**config.mk**
```make
export PLATFORM = asap7
export DESIGN_NAME = bubble_sort_unit
export DESIGN_NICKNAME = d
export VERILOG_FILES = /design/src/rtl/bubble_sort_unit.sv
export SDC_FILE = /design/constraint.sdc
export NUM_CORES = 1
export LEC_CHECK = 0
export ABC_AREA = 1
export BUFFER_PORTS_ARGS = -buffer_cell BUFx4_ASAP7_75t_R
export CORE_MARGIN = 1
export CORE_UTILIZATION = 35
export CORNER = BC
export CTS_BUF_LIST = BUFx16f_ASAP7_75t_R
export CTS_CLUSTER_SIZE = 24
export DETAILED_ROUTE_END_ITERATION = 8
export SYNTH_ARGS = -nofsm -noshare
export SYNTH_HDL_FRONTEND = slang
export SYNTH_SLANG_ARGS = --single-unit
```
**constraint.sdc**
```tcl
# times in ps, capacitances in fF
create_clock -name clk -period 795 [get_ports clk]
set_input_delay 198.75 -clock clk [delete_from_list [all_inputs] [get_ports clk]]
set_output_delay 198.75 -clock clk [all_outputs]
set_load 3 [all_outputs]
```
**src/rtl/bubble_sort_unit.sv**
```systemverilog
// bubble_sort_unit: method-call callee that bubble-sorts an internal signed
// array (ascending), re-reads it to verify ordering, and returns pass/fail
// plus the number of swaps performed.
// Optional: define BUBBLE_SORT_EARLY_EXIT_EN to stop after a pass with no swaps.
module bubble_sort_unit #(
  parameter int WIDTH = 32,
  parameter int DEPTH = 8,
  parameter int AW    = 3
) (
  input  logic             clk,
  input  logic             reset,
  input  logic             sort_req,
  output logic             sort_busy,
  output logic             sort_return,
  output logic [31:0]      swap_count,
  input  logic [AW-1:0]    data_address,
  input  logic [WIDTH-1:0] data_din,
  input  logic             data_we,
  output logic [WIDTH-1:0] data_dout,
  input  logic             finish_flag_in,
  input  logic             finish_flag_we,
  output logic             finish_flag_out
);

  typedef enum logic [3:0] {
    S_IDLE, S_INIT, S_RD0, S_RD1, S_CMP, S_WR0, S_WR1, S_CHK, S_DONE
  } state_t;

  localparam logic [AW-1:0] I_START = AW'(DEPTH - 1);
  localparam logic [AW:0]   K_LAST  = (AW+1)'(DEPTH);

  logic [WIDTH-1:0] r_mem [0:DEPTH-1];
  state_t           r_state;
  logic             r_busy;
  logic             r_return;
  logic [31:0]      r_swaps;
  logic [WIDTH-1:0] r_dout;
  logic             r_flag;
  logic [AW-1:0]    r_i;
  logic [AW-1:0]    r_j;
  logic [AW:0]      r_k;
  logic [WIDTH-1:0] r_rd;
  logic [WIDTH-1:0] r_a;
  logic [WIDTH-1:0] r_b;
  logic [WIDTH-1:0] r_prev;
  logic             r_ok;
  logic             r_pass_sw;

  logic [AW-1:0]    w_addr;
  logic             w_we;
  logic [AW-1:0]    w_waddr;
  logic [WIDTH-1:0] w_wdata;
  state_t           w_adv_state;
  logic [AW-1:0]    w_adv_i;
  logic [AW-1:0]    w_adv_j;
  logic             w_adv_clr;
  logic             w_swapped;

  // Single memory port: select read address and write request by state
  always_comb begin
    w_addr  = r_j;
    w_we    = 1'b0;
    w_waddr = data_address;
    w_wdata = data_din;
    case (r_state)
      S_IDLE: begin
        w_addr = data_address;
        w_we   = data_we;
      end
      S_RD0:  w_addr = r_j;
      S_RD1:  w_addr = r_j + 1'b1;
      S_CHK:  w_addr = r_k[AW-1:0];
      S_WR0: begin
        w_we    = 1'b1;
        w_waddr = r_j;
        w_wdata = r_b;
      end
      S_WR1: begin
        w_we    = 1'b1;
        w_waddr = r_j + 1'b1;
        w_wdata = r_a;
      end
      default: ;
    endcase
  end

  // Loop advance after a compare (CMP) or a completed swap (WR1)
  always_comb begin
    // a swap finishing this cycle counts for the current pass
    w_swapped   = r_pass_sw | (r_state == S_WR1);
    w_adv_state = S_RD0;
    w_adv_i     = r_i;
    w_adv_j     = r_j + 1'b1;
    w_adv_clr   = 1'b0;
    if (r_j < r_i - 1'b1) begin
      w_adv_state = S_RD0;
`ifdef BUBBLE_SORT_EARLY_EXIT_EN
    end else if (!w_swapped) begin
      w_adv_state = S_CHK;
      w_adv_j     = r_j;
`endif
    end else if (r_i > AW'(1)) begin
      w_adv_i   = r_i - 1'b1;
      w_adv_j   = '0;
      w_adv_clr = 1'b1;
    end else begin
      w_adv_state = S_CHK;
      w_adv_j     = r_j;
    end
  end

  // Array storage: not cleared by reset, write blocked while reset is high
  always_ff @(posedge clk) begin
    if (!reset && w_we && (int'(w_waddr) < DEPTH))
      r_mem[w_waddr] <= w_wdata;
  end

  // Registered read port, one cycle latency
  always_ff @(posedge clk) begin
    r_rd <= r_mem[w_addr];
  end

  // Method FSM with registered outputs
  always_ff @(posedge clk) begin
    if (reset) begin
      r_state   <= S_IDLE;
      r_busy    <= 1'b0;
      r_return  <= 1'b0;
      r_swaps   <= '0;
      r_dout    <= '0;
      r_flag    <= 1'b0;
      r_i       <= '0;
      r_j       <= '0;
      r_k       <= '0;
      r_a       <= '0;
      r_b       <= '0;
      r_prev    <= '0;
      r_ok      <= 1'b0;
      r_pass_sw <= 1'b0;
    end else begin
      if (finish_flag_we) r_flag <= finish_flag_in;
      case (r_state)
        S_IDLE: begin
          r_dout <= r_mem[w_addr];
          if (sort_req) begin
            r_state <= S_INIT;
            r_busy  <= 1'b1;
          end
        end
        S_INIT: begin
          r_i       <= I_START;
          r_j       <= '0;
          r_k       <= '0;
          r_swaps   <= '0;
          r_pass_sw <= 1'b0;
          r_ok      <= 1'b1;
          r_state   <= S_RD0;
        end
        S_RD0: r_state <= S_RD1;
        S_RD1: begin
          r_a     <= r_rd;
          r_state <= S_CMP;
        end
        S_CMP: begin
          r_b <= r_rd;
          if ($signed(r_a) > $signed(r_rd)) begin
            r_state <= S_WR0;
          end else begin
            r_state <= w_adv_state;
            r_i     <= w_adv_i;
            r_j     <= w_adv_j;
            if (w_adv_clr) r_pass_sw <= 1'b0;
          end
        end
        S_WR0: r_state <= S_WR1;
        S_WR1: begin
          r_swaps   <= r_swaps + 32'd1;
          r_pass_sw <= 1'b1;
          r_state   <= w_adv_state;
          r_i       <= w_adv_i;
          r_j       <= w_adv_j;
          if (w_adv_clr) r_pass_sw <= 1'b0;
        end
        // read k is issued at step k; data for k-1 arrives at step k
        S_CHK: begin
          r_k <= r_k + 1'b1;
          if (r_k >= (AW+1)'(1)) r_prev <= r_rd;
          if (r_k >= (AW+1)'(2) && $signed(r_rd) < $signed(r_prev)) r_ok <= 1'b0;
          if (r_k == K_LAST) r_state <= S_DONE;
        end
        S_DONE: begin
          r_return <= r_ok;
          r_flag   <= 1'b1;
          r_busy   <= 1'b0;
          r_state  <= S_IDLE;
        end
        default: r_state <= S_IDLE;
      endcase
    end
  end

  assign sort_busy       = r_busy;
  assign sort_return     = r_return;
  assign swap_count      = r_swaps;
  assign data_dout       = r_dout;
  assign finish_flag_out = r_flag;

endmodule

```
* Yosys cells after proc, flatten, opt, wreduce, memory -nomap -nowiden
Memory sizes are Yosys's and may differ from the RTL's.
Index checks and enable logic that the tools add are counted.
** Word-level totals
- Register bits :: 210
- Output and inout bits :: 67
- Memories :: 1
- Input bits :: 41
- RAM bits :: 256
** Operators by class
- Order comparisons :: 6
- Equal/unequal tests :: 13
- Add/sub/neg operators :: 4
- Mux-type cells :: 28
- Reduce and logical (&&, ||, !) cells :: 15
** Memories
- r_mem :: depth 8, bits a word 32, read ports 1, clocked after Yosys merged registers in 0, wr ports 1, RTL line 32 : logic [WIDTH-1:0] r_mem [0:DEPTH-1];
** Operators by type and width (count)
- case mux 32 bit (2 select lines) :: 2
- adder 32 x 1 -> 32 bit, second input constant :: 1
- > comparator 32 bit :: 1
- less-than comparator 32 bit :: 1
- case mux 4 bit (8 select lines) :: 1
- case mux 3 bit (3 select lines) :: 3
- two-way mux 3 bit :: 8
- equality test 4 x 3 -> 1 bit, second input constant :: 4
- two-way mux 4 bit :: 3
- AND reduction 2 bit :: 5
- equality test 4 x 2 -> 1 bit, second input constant :: 2
- equality test 4 bit, second input constant :: 2
- inequality test 2 bit, second input constant :: 4
- case mux 4 bit (2 select lines) :: 1
- nonzero test 2 bit :: 4
- two-way mux 1 bit :: 6
- case mux 1 bit (2 select lines) :: 3
- case mux 3 bit (2 select lines) :: 1
- adder 4 x 1 -> 4 bit, second input constant :: 1
- equality test 4 x 1 -> 1 bit, second input constant :: 1
- >= comparator 4 x 1 -> 1 bit, second input constant :: 1
- >= comparator 4 x 2 -> 1 bit, second input constant :: 1
- zero test 4 bit :: 1
- adder 3 x 1 -> 3 bit, second input constant :: 1
- other kinds (7) :: 8

* Depth between registers and ports, before layout
Gate-level depths: netlist (run 1).
- Depth in word-level cells :: 6
- Gate-level depth with buffers :: 15
- Mapped depth without buffers :: 13

* Least setup slack after synthesis (run 1)
OpenSTA, ideal clock, no wires.
- Path type :: input to register
- Start :: in reset
- End :: mem r_mem[0][15]
- Data required time :: 779.9 ps
- Arrival :: 353.9 ps
- Setup time :: 15.1 ps
- Setup slack :: 426.1 ps
- Cell stages on the path :: 8
- Cell sequence :: BUFx2 INVx1 AND2x2 NAND2x2 NOR2x2 BUFx3 NOR2x1 AO21x2
** Between the ends
- Cells in the longest elaborated chain, start to end :: 4
** Ends and longest elaborated chain
- start, declared :: RTL line 11 : input logic reset,
- zero test 1 bit :: RTL line 114 : if (!reset && w_we && (int'(w_waddr) < DEPTH))
- logical AND 1 bit :: RTL line 114
- two-way mux 1 bit :: RTL line 114
- two-way mux 1 bit (implied by the code) :: RTL line 115 : r_mem[w_waddr] <= w_wdata;
- end, declared :: RTL line 32
No other way between the ends.

* Final worst setup path (run 1)
- Start :: reg r_state[1]
- End :: mem r_mem[3][16]
** Between the ends
- Cells in the longest elaborated chain, start to end :: 6
** Ends and longest elaborated chain
- start, declared :: RTL line 33 : state_t r_state;
- start signal, assigned :: RTL line 169 : r_state <= w_adv_state;
- start signal, assigned :: RTL line 179 : r_state <= w_adv_state;
- equality test 4 x 3 -> 1 bit :: RTL line 65 : case (r_state)
- OR reduction 2 bit (no source line)
- case mux 1 bit (2 select lines) :: RTL line 65
- logical AND 1 bit :: RTL line 114
- two-way mux 1 bit :: RTL line 114
- two-way mux 1 bit (implied by the code) :: RTL line 115
Parallel ways exist; a longest one is shown, timed or not.

==> results of run 1 <==
==> placed cells by master (no fill, tap or decap), types with 4 or more instances in the layout <==
master / count
DFFHQNx1: 466
OAI21x1: 55
OAI22x1: 4
AO32x1: 22
AOI22x1: 4
INVx3: 5
OR4x1: 4
MAJx2: 15
AND2x2: 35
OA21x2: 78
INVx2: 11
OA211x2: 77
AOI21x1: 265
NAND2x1: 442
XNOR2x2: 24
BUFx4: 107
AO21x1: 289
NOR2x2: 11
BUFx16f: 28
AOI211x1: 7
INVx1: 271
AO221x1: 13
BUFx3: 13
OA22x2: 4
AO21x2: 45
NAND2x2: 6
XOR2x2: 29
NOR2x1: 393
NAND3x1: 11
AND3x1: 38
AND4x1: 7
==> logic make-up after synthesis <==
kind of cell,count (synthesis)
AO/OA/AOI/OAI,866
XOR/XNOR,53
AND/OR/NAND/NOR,950
buffers and inverters,452
flip-flops,466
adder cells (fa/ha/maj),15
==> power breakdown <==
part           switching, mW  leakage, nW  internal (mW)
clock network          0.324         9.47          0.318
registers              0.329         72.3           1.57
logic                   1.28          138          0.987
total                   1.93          220           2.88
==> metal layers <==
metal / share of wire [%] / routed length, um / track usage [%] / vias to the layer above
M1: - / - / - / 9037
M2: 44 / 3360 / 20.0 / 12800
M3: 48 / 3680 / 16.2 / 844
M4: 6.1 / 465 / 1.32 / 104
M5: 1.3 / 100 / 0.823 / 0
M6: 0 / 0 / 0 / 0
M7: 0 / 0 / 0 / -
==> Yosys cell counts (7+ instances only) <==
master and count:
DFFHQNx1 466, NAND2x1 444, NOR2x1 393, AO21x1 290, INVx1 269, AOI21x1 265, BUFx2 130, OA21x2 78
OA211x2 77, OAI21x1 55, AO21x2 44, AND3x1 38, AND2x2 35, BUFx3 30, XOR2x2 29, XNOR2x2 24
AO32x1 22, MAJx2 15, AO221x1 13, NAND3x1 11, NOR2x2 11, BUFx4f 10, BUFx6f 8, AND4x1 7
AOI211x1 7
==> through the flow <==
step | worst slack [ps] | power [mW] | cell area (um2) | utilization [%]
CTS | 266 | 4.82 | 367 | 37.1
finish | 256 | 4.81 | 367 | 37.1
global route | 235 | 4.98 | 367 | 37.1
floorplan | 426 | 3.88 | 350 | -
global placement | 230 | 4.21 | 356 | 36.0
detailed placement | 259 | 4.19 | 357 | 36.1
==> sequential cells by signal (all words and copies together), names as in the netlist, 3 cells and up <==
signal      count
data_dout      32
r_a            32
r_b            32
r_i             3
r_j             3
r_k             4
r_mem         256
r_prev         32
r_rd           32
r_state         4
swap_count     32
==> layout make-up <==
cell class	count	area share [%]
multi-input cells	1884	51.2
flip-flops and latches	466	37.1
repair buffers	123	3.45
inverters	273	3.29
clock buffers	27	2.36
well taps	291	2.31
clock inverters	17	0.354
==> critical path, cell delays in order, from the launching register on <==
cell and delay [ps]:
DFFHQNx1 52, INVx1 68, NOR2x1 17, BUFx3 32
AND2x2 49, NOR2x2 63, AOI221x1 40, INVx1 21
NAND2x2 17, NOR2x2 92, NOR2x1 21, AO21x2 22
==> how the worst max path moves through the flow <==
stage | to | slack, ps | cells after the start
3_5_place_dp | r_rd[29] | 259 | 11
3_3_place_gp | r_rd[29] | 230 | 10
2_1_floorplan | r_mem[0][15] | 426 | 8
6_report | r_mem[3][16] | 256 | 11
4_1_cts | r_mem[1][23] | 266 | 11
5_1_grt | r_mem[5][16] | 235 | 11
==> metrics.yaml, run 1 <==
hold_ws_ps: 36.4
fp.coreArea_um2: 989
hpwlAfterDp_mm: 4.84
critical_path_required_ps: 851
critPathLaunchType: "flop"
fin_crit_sh_pct: 67.7
synthArstFlopShare_pct: 0
firstDrtPassIters: 4
vias: 22700
fillerInstances: 4750
grt_pass1_vias: 20200
start_util_pct: 35.4
htreeDepth: 1
synth_xor_area_share_pct: 2.43
die_h_um: 33.6
timing.fmax_ghz: 1.86
yosys.area.top_type: "DFFHQNx1"
dr.first_iter.drc_count: 315
numCtsBuffers: 25
drt-total-wl_mm: 7.61
avgSynthCellArea_um2: 0.125
cts-resized-gates: 0
max_cap_violations: 0
netlist_instances: 2802
grt_max_degree: 83
ys_ff_latch: 466
fin_cells: 3081
critPathCaptureType: "flop"
gp_congestion: 0.541
dp_cells: 3037
worst_pin_slew_ps: 272
hold_viol: 0
pwr_density_cell_nw_per_um2: 13100
dieWidth_um: 33.6
cts-root-buf: "BUFx16f"
io_buffers: 107
timing.rr.end: "r_mem[3][16]"
synth-adder-area-share_pct: 0.562
die_area_um2: 1130
finalSetupViolations: 0
fin_skew_ps: 8.23
hold_path.class: "reg -> reg"
layout-drive-gt1-share_pct: 17.7
cts_buffer_depth: 3
min_from: "sort_return"
yosysSeqAreaShare_pct: 38.8
r2r-start: "r_state[1]"
synth_area_um2: 350
synthTopCellsByArea: "DFFHQNx1 (39%), NAND2x1 (11%), NOR2x1 (9.8%)"
rsz0062_at_grt: "no"
clk_pin_slew_worst_paths_ps: 14
drc: 0
overflow: 0
synth_cell_type_count: 38
worstPathArrival_ps: 595
postCtsSetupBuffers: 0
critPathLaunch: "r_state[1]"
r2r_slack_ps: 256
reg2reg_depth: 11
setup_tns_ps: 0
tritoncts: "done"
leakagePower_nw: 220
final_nets: 2814
grt_usage_pct: 7.93
ys_warn_count: 1
holdPathStages: 1
grt_pass1_wl_mm: 11.4
syn_to_final_growth_pct: 4.79
peakVddDrop_uv: 3510
slew_headroom_pct: 14.9
path_max_fanout: 64
insertion_delay_ps: 65
io_pins: 108
routedWlPerCell_um: 2.47
clock-sinks: 466
synthSimpleGateAreaFrac_pct: 24.3
fin_crit_ps: 539
timing_worst_setup_path_type: "reg -> reg"
hold_end: "sort_return"
synth_comb_area_leader: "compound AO/OA/AOI/OAI gates"
slew_violations: 0
status: "complete, no violations"
rows: 116
synth-compound-area-share_pct: 26.3
dominantRegCellSynth: "DFFHQNx1"
postRouteAntennaNets: 0
n_antenna_cell: 0
cts_hold_buf: 0
viasPerCell: 7.38
synthesis.nets: 2843
multi_input_area_um2: 188
seqCellArea_um2: 136
synth_top_area_share_pct: 38.8
(Power assumes the default switching activity.)
==> run 2, diff against run 1 <==
Settings changed: ABC_AREA 1 to 0.
Clock period 795 ps to 460 ps, I/O delays scaled along.
==> run 2 against run 1 <==
  * Combinational power decreased by 26%
  * Clock skew increased by 3.7 ps
  * First-iteration DRC count increased by 48%
  * Synthesized area decreased by 8.3%
  * Count of clock-buffer cells in the layout increased by 3
  * Total power increased by 12%
  * Critical path depth decreased by 2
==> metrics.yaml, run 2 <==
fin_cells: 2711  # was 3,081
vias: 22100  # was 22,700
timing_worst_setup_path_type: "reg -> reg"  # unchanged
slew_violations: 0  # unchanged
n_antenna_cell: 0  # unchanged
synth_area_um2: 321  # was 350 um2
finalPower_mw: 5.37  # was 4.81 mW
critPathCaptureType: "flop"  # unchanged
postCtsSetupBuffers: 0  # unchanged
status: "complete, no violations"  # unchanged
clock-sinks: 466  # unchanged
grt_max_degree: 74  # was 83
crit_slowest_cell: "DFFHQNx1"  # was NOR2x2
hpwlAfterDp_mm: 5.01  # was 4.84 mm
worstPathArrival_ps: 449  # was 595 ps
placed_cell_area_um2: 332  # was 357 um2
finalSetupViolations: 0  # unchanged
pre_cts_slack_ps: 75.5  # was 259 ps
htreeDepth: 1  # unchanged
firstDrtPassIters: 4  # unchanged
postRouteAntennaNets: 0  # unchanged
pwr_density_cell_nw_per_um2: 15700  # was 13,100 nW/um2
slew_headroom_pct: 20.8  # was 14.9%
slowest_delay_ps: 67  # was 92 ps
peakVddDrop_uv: 4670  # was 3510 uV
final_nets: 2456  # was 2,814
ys_warn_count: 1  # unchanged
rsz0062_at_grt: "no"  # unchanged
netlist_instances: 2417  # was 2,802
start_util_pct: 35.4  # about the same
io_pins: 108  # unchanged
dp_cells: 2665  # was 3,037
tritoncts: "done"  # unchanged
grt_pass1_wl_mm: 11.3  # was 11.4 mm
mostFrequentLayoutCell: "DFFHQNx1"  # unchanged
hold_viol: 0  # unchanged
dominantRegCellSynth: "DFFHQNx1"  # unchanged
overflow: 0  # unchanged
worst_pin_slew_ps: 253  # was 272 ps
synth_top_area_share_pct: 42.3  # was 38.8%
mostFrequentLayoutCells: "DFFHQNx1 (466), NAND2x1 (356), OA21x2 (281)"  # was DFFHQNx1 (466), NAND2x1 (442), NOR2x1 (393)
synthTopCellsByCount: "DFFHQNx1 (466), NAND2x1 (359), OA21x2 (281), AO21x1 (192), INVx1 (188)"  # was DFFHQNx1 (466), NAND2x1 (444), NOR2x1 (393), AO21x1 (290), INVx1 (269)
fin_ws_ps: 61.9  # was 256 ps
yosys.area.top_type: "DFFHQNx1"  # unchanged
fin_skew_ps: 11.9  # was 8.23 ps
cts_buffer_depth: 3  # unchanged
insertion_delay_ps: 67  # was 65 ps
grt_pass1_vias: 19900  # was 20,200
synthTopCellsByArea: "DFFHQNx1 (42%), NAND2x1 (9.8%), OA21x2 (8.9%)"  # was DFFHQNx1 (39%), NAND2x1 (11%), NOR2x1 (9.8%)
largest_reg_flops: 256  # unchanged
dr.first_iter.drc_count: 467  # was 315
dieWidth_um: 32.3  # was 33.6 um
syn_to_final_growth_pct: 6.74  # was 4.79%
drt-total-wl_mm: 7.54  # was 7.61 mm
numCtsBuffers: 26  # was 25
layout-drive-gt1-share_pct: 34.7  # was 17.7%
max_cap_violations: 0  # unchanged
die_h_um: 32.3  # was 33.6 um
critical_path_required_ps: 511  # was 851 ps
fin_area_um2: 343  # was 367 um2
fp.coreArea_um2: 906  # was 989 um2
avgSynthCellArea_um2: 0.133  # was 0.125 um2
ys_ff_latch: 466  # unchanged
cts-resized-gates: 0  # unchanged
routedWlPerCell_um: 2.78  # was 2.47 um
fillerInstances: 4081  # was 4,750
path_max_fanout: 26  # was 64
hold_ws_ps: 41.5  # was 36.4 ps
regMostFlops: "r_mem"  # unchanged
yosysMostFrequentCell: "DFFHQNx1"  # unchanged
synthesis.nets: 2458  # was 2,843
synth_cell_type_count: 44  # was 38
leakagePower_nw: 213  # was 220 nW
cts-root-buf: "BUFx16f"  # unchanged
clk_pin_slew_worst_paths_ps: 17  # was 14 ps
viasPerCell: 8.17  # was 7.38
die_area_um2: 1040  # was 1130 um2
postLayoutCoreUtil_pct: 37.8  # was 37.1%
gp_congestion: 0.570  # was 0.541
rows: 111  # was 116
setup_tns_ps: 0  # unchanged
fin_crit_ps: 398  # was 539 ps
cts_hold_buf: 0  # unchanged
yosysSeqAreaShare_pct: 42.3  # was 38.8%
hold_path.class: "reg -> reg"  # unchanged
fin_crit_sh_pct: 86.5  # was 67.7%
cp_cell_sequence: "INVx1 > OR4x2 > AND2x2 > BUFx6f > AO21x1 > OR4x2 > BUFx6f > NAND2x1 > OA21x2"  # was INVx1 > NOR2x1 > BUFx3 > AND2x2 > NOR2x2 > AOI221x1 > INVx1 > NAND2x2 > NOR2x2 > NOR2x1 > AO21x2
timing.fmax_ghz: 2.51  # was 1.86 GHz
synthArstFlopShare_pct: 0  # unchanged
io_buffers: 107  # unchanged
grt_usage_pct: 8.44  # was 7.93%
critPathLaunchType: "flop"  # unchanged
drc: 0  # unchanged
[run 2: changes by cell type after synthesis, sizes merged, moves of 24 or more]
cell and delta:
OA21 +203, AO21 -141, AO221 +39, OR2 +43, INV -84, AND2 +78, NOR2 -371, OR3 +48
XOR2 -24, AOI21 -206, OA211 +78, NAND2 -89, OAI22 +65
[run 2: layout make-up]
class                      count  area (um2)  share of cell area (%)
sequential                   466         136                    39.7
timing repair buffer         149        15.5                    4.52
clock buffer                  30        9.62                    2.81
tap                          278        8.11                    2.37
clock inverter                16        1.36                   0.396
inverter                     189        8.30                    2.42
multi-input combinational   1583         164                    47.8
[run 2: where the power goes]
part / internal (mW) / switching [mW] / leakage [nW]
sequential: 2.20 / 0.308 / 69.7
clock: 0.612 / 0.575 / 10.6
combinational: 0.927 / 0.750 / 133
total: 3.73 / 1.63 / 213
[run 2: cell families (layout without fill, tap and decap cells)]
| logic type | count (synthesis) | in the layout | share of synthesized area (%) |
|---|---|---|---|
| AOI/OAI and AO/OA | 893 | 893 | 31.2 |
| and+or+nand+nor | 666 | 666 | 18.6 |
| DFF | 466 | 466 | 42.3 |
| buffers and inverters | 368 | 384 | 6.71 |
| xor gates and xnor gates | 20 | 20 | 1.00 |
| adders and majority gates | 4 | 4 | 0.164 |
[run 2: path summary, 6_finish.rpt]
kind	from	end	slack, ps	depth (start not counted)
worst min-delay path	sort_busy	sort_busy	42	1
worst max-delay path	r_state[1]	r_mem[4][17]	62	9
worst max register to register	r_state[1]	r_mem[4][17]	62	9
worst min register to register	sort_busy	sort_busy	42	1
[run 2: metal layers]
layer / wire length [um] / vias to the layer above / track usage, %
M2: 3210 / 12500 / 21.3
M6: 4 / 0 / 0.0476
M3: 3560 / 1190 / 16.9
M5: 120 / 4 / 1.03
M7: 0 / - / 0
M1: - / 8364 / -
M4: 644 / 119 / 1.70
[run 2: critical path: cells and delay by family (launching register included)]
kind / cells / cell delay (ps)
flops: 1 / 67
compound gates: 2 / 44
simple gates: 4 / 146
buf+inv: 3 / 87
==> run 3, diff against run 2 <==
Settings changed: RECOVER_POWER set to 50, REMOVE_ABC_BUFFERS set to 1.
==> run 3 against run 2 <==
  * Clock power fell by 8%
  * Via count rose by 0.22%
  * First-iteration DRC count is 30% higher
  * Critical path depth rose by 1
  * Largest power group unchanged
  * The flow now finishes with violations (capacitance limit, slew limit)
  * Sequential power is essentially flat
  * Die area did not move
  * Largest cell class unchanged
  * Fmax fell by 5.6%
  * Global-route usage about the same
  * Non-clock buffer count increased by 2
==> metrics.yaml, run 3 (same netlist as run 2, synthesis figures left out) <==
critPathCaptureType: "flop"  # unchanged
cts-resized-gates: 0  # unchanged
numCtsBuffers: 25  # was 26
cts_hold_buf: 0  # unchanged
hpwlAfterDp_mm: 4.97  # was 5.01 mm
wl_m4_um: 593  # was 644 um
max_cap_violations: 1  # was 0
htreeDepth: 1  # unchanged
n_antenna_cell: 0  # unchanged
fin_ws_ps: 38.1  # was 61.9 ps
drc: 0  # unchanged
fin_skew_ps: 8.79  # was 11.9 ps
rsz0062_at_grt: "no"  # unchanged
drt-total-wl_mm: 7.51  # was 7.54 mm
overflow: 0  # unchanged
gp_congestion: 0.558  # was 0.570
grt_pass1_wl_mm: 11.3  # about the same
timing.rr.end: "r_mem[1][11]"  # was r_mem[4][17]
hold_end: "sort_busy"  # unchanged
io_pins: 108  # unchanged
io_buffers: 107  # unchanged
viasPerCell: 8.18  # was 8.17
reg2reg_depth: 10  # was 9
finalSetupViolations: 0  # unchanged
r2r_slack_ps: 38  # was 62 ps
critical_path_required_ps: 514  # was 511 ps
final_nets: 2457  # was 2,456
mostFrequentLayoutCell: "DFFHQNx1"  # unchanged
leakagePower_nw: 211  # was 213 nW
finalPower_mw: 5.26  # was 5.37 mW
worstPathArrival_ps: 476  # was 449 ps
postRouteAntennaNets: 0  # unchanged
r2r-start: "r_state[1]"  # unchanged
wl_m2_mm: 3.16  # was 3.21 mm
start_util_pct: 35.4  # unchanged
worst_pin_slew_ps: 385  # was 253 ps
dr.first_iter.drc_count: 606  # was 467
postCtsSetupBuffers: 0  # unchanged
peakVddDrop_uv: 6010  # was 4670 uV
insertion_delay_ps: 66  # was 67 ps
clock-sinks: 466  # unchanged
layout-drive-gt1-share_pct: 34.1  # was 34.7%
dieWidth_um: 32.3  # unchanged
hold_ws_ps: 41.8  # was 41.5 ps
die_h_um: 32.3  # unchanged
largest_reg_flops: 256  # unchanged
tritoncts: "done"  # unchanged
regMostFlops: "r_mem"  # unchanged
pre_cts_slack_ps: 62.5  # was 75.5 ps
grt_max_degree: 83  # was 74
slew_headroom_pct: -20.4  # was 20.8%
wl_m3_mm: 3.60  # was 3.56 mm
timing.fmax_ghz: 2.37  # was 2.51 GHz
fp.coreArea_um2: 906  # unchanged
hold_viol: 0  # unchanged
slew_violations: 50  # was 0
pwr_density_cell_nw_per_um2: 15400  # was 15,700 nW/um2
cts-root-buf: "BUFx16f"  # unchanged
syn_to_final_growth_pct: 6.38  # was 6.74%
grt_pass1_vias: 19900  # about the same
fin_crit_ps: 422  # was 398 ps
die_area_um2: 1040  # unchanged
cts_buffer_depth: 3  # unchanged
routedWlPerCell_um: 2.77  # was 2.78 um
grt_usage_pct: 8.43  # was 8.44%
fin_crit_sh_pct: 91.7  # was 86.5%
min_from: "sort_busy"  # unchanged
hold_path.class: "reg -> reg"  # unchanged
firstDrtPassIters: 4  # unchanged
clk_pin_slew_worst_paths_ps: 15  # was 17 ps
path_max_fanout: 27  # was 26
vias: 22200  # was 22,100
mostFrequentLayoutCells: "DFFHQNx1 (466), NAND2x1 (358), OA21x2 (281)"  # was DFFHQNx1 (466), NAND2x1 (356), OA21x2 (281)
critPathLaunchType: "flop"  # unchanged
status: "complete, but fails checks"  # was complete, no violations
rows: 111  # unchanged
violations: "capacitance limit, slew limit"
timing_worst_setup_path_type: "reg -> reg"  # unchanged
holdPathStages: 1  # unchanged
-- run 3: changes by cell type in the layout (fill, tap and decap cells not counted), sizes merged --
| cell | previous run | this run |
|---|---|---|
| BUF | 179 | 176 |
| CKINVDC | 1 | 3 |
| INV | 204 | 207 |
-- run 3: worst max path at each step --
stage,start,endpoint,slack [ps],cells after the start
floorplan,r_state[3],data_dout[30],-314,7
global placement,data_address[0],data_dout[2],63,9
detailed placement,data_address[0],data_dout[6],63,9
CTS,r_state[1],r_mem[5][31],64,9
global route,r_state[1],r_mem[1][14],24,10
finish,r_state[1],r_mem[1][11],38,10
-- run 3: power by group --
group	internal, mW	leakage (nW)	switching (mW)
Clock	0.522	9.23	0.571
Combinational	0.929	132	0.736
Sequential	2.19	69.7	0.305
-- run 3: critical path: stages, from the launching register on --
cell      delay, ps
DFFHQNx1         64
INVx1            24
OR4x1            43
AND2x2           45
INVx1            14
OA222x2          34
INVx1            10
OR3x1            70
BUFx3            53
NAND2x1          17
OA21x2           17
-- run 3: layout make-up --
cell class / instances / area, um2
Fill cell: 4167 / 565
Multi-Input combinational cell: 1583 / 163
Sequential cell: 466 / 136
Timing Repair Buffer: 151 / 15.4
Inverter: 189 / 8.28
Tap cell: 278 / 8.11
Clock buffer: 25 / 8.02
Clock inverter: 21 / 2.19
-- run 3: through the flow --
step | instances | util [%] | TNS, ps | cell area (um2)
6_report | 2713 | 37.7 | 0 | 341
3_3_place_gp | 2667 | 36.6 | 0 | 332
2_1_floorplan | 2238 | - | -60597 | 308
4_1_cts | 2713 | 37.8 | 0 | 342
5_1_grt | 2713 | 37.7 | 0 | 341
3_5_place_dp | 2667 | 36.6 | 0 | 332
-- run 3: routing by layer --
metal	part of all wire (%)	track usage (%)	vias to the layer above
M5	2.1	1.20	0
M3	48	17.1	1115
M4	7.9	1.40	114
M2	42	21.2	12600
M1	-	-	8367
M7	0	0	-
M6	0	0	0
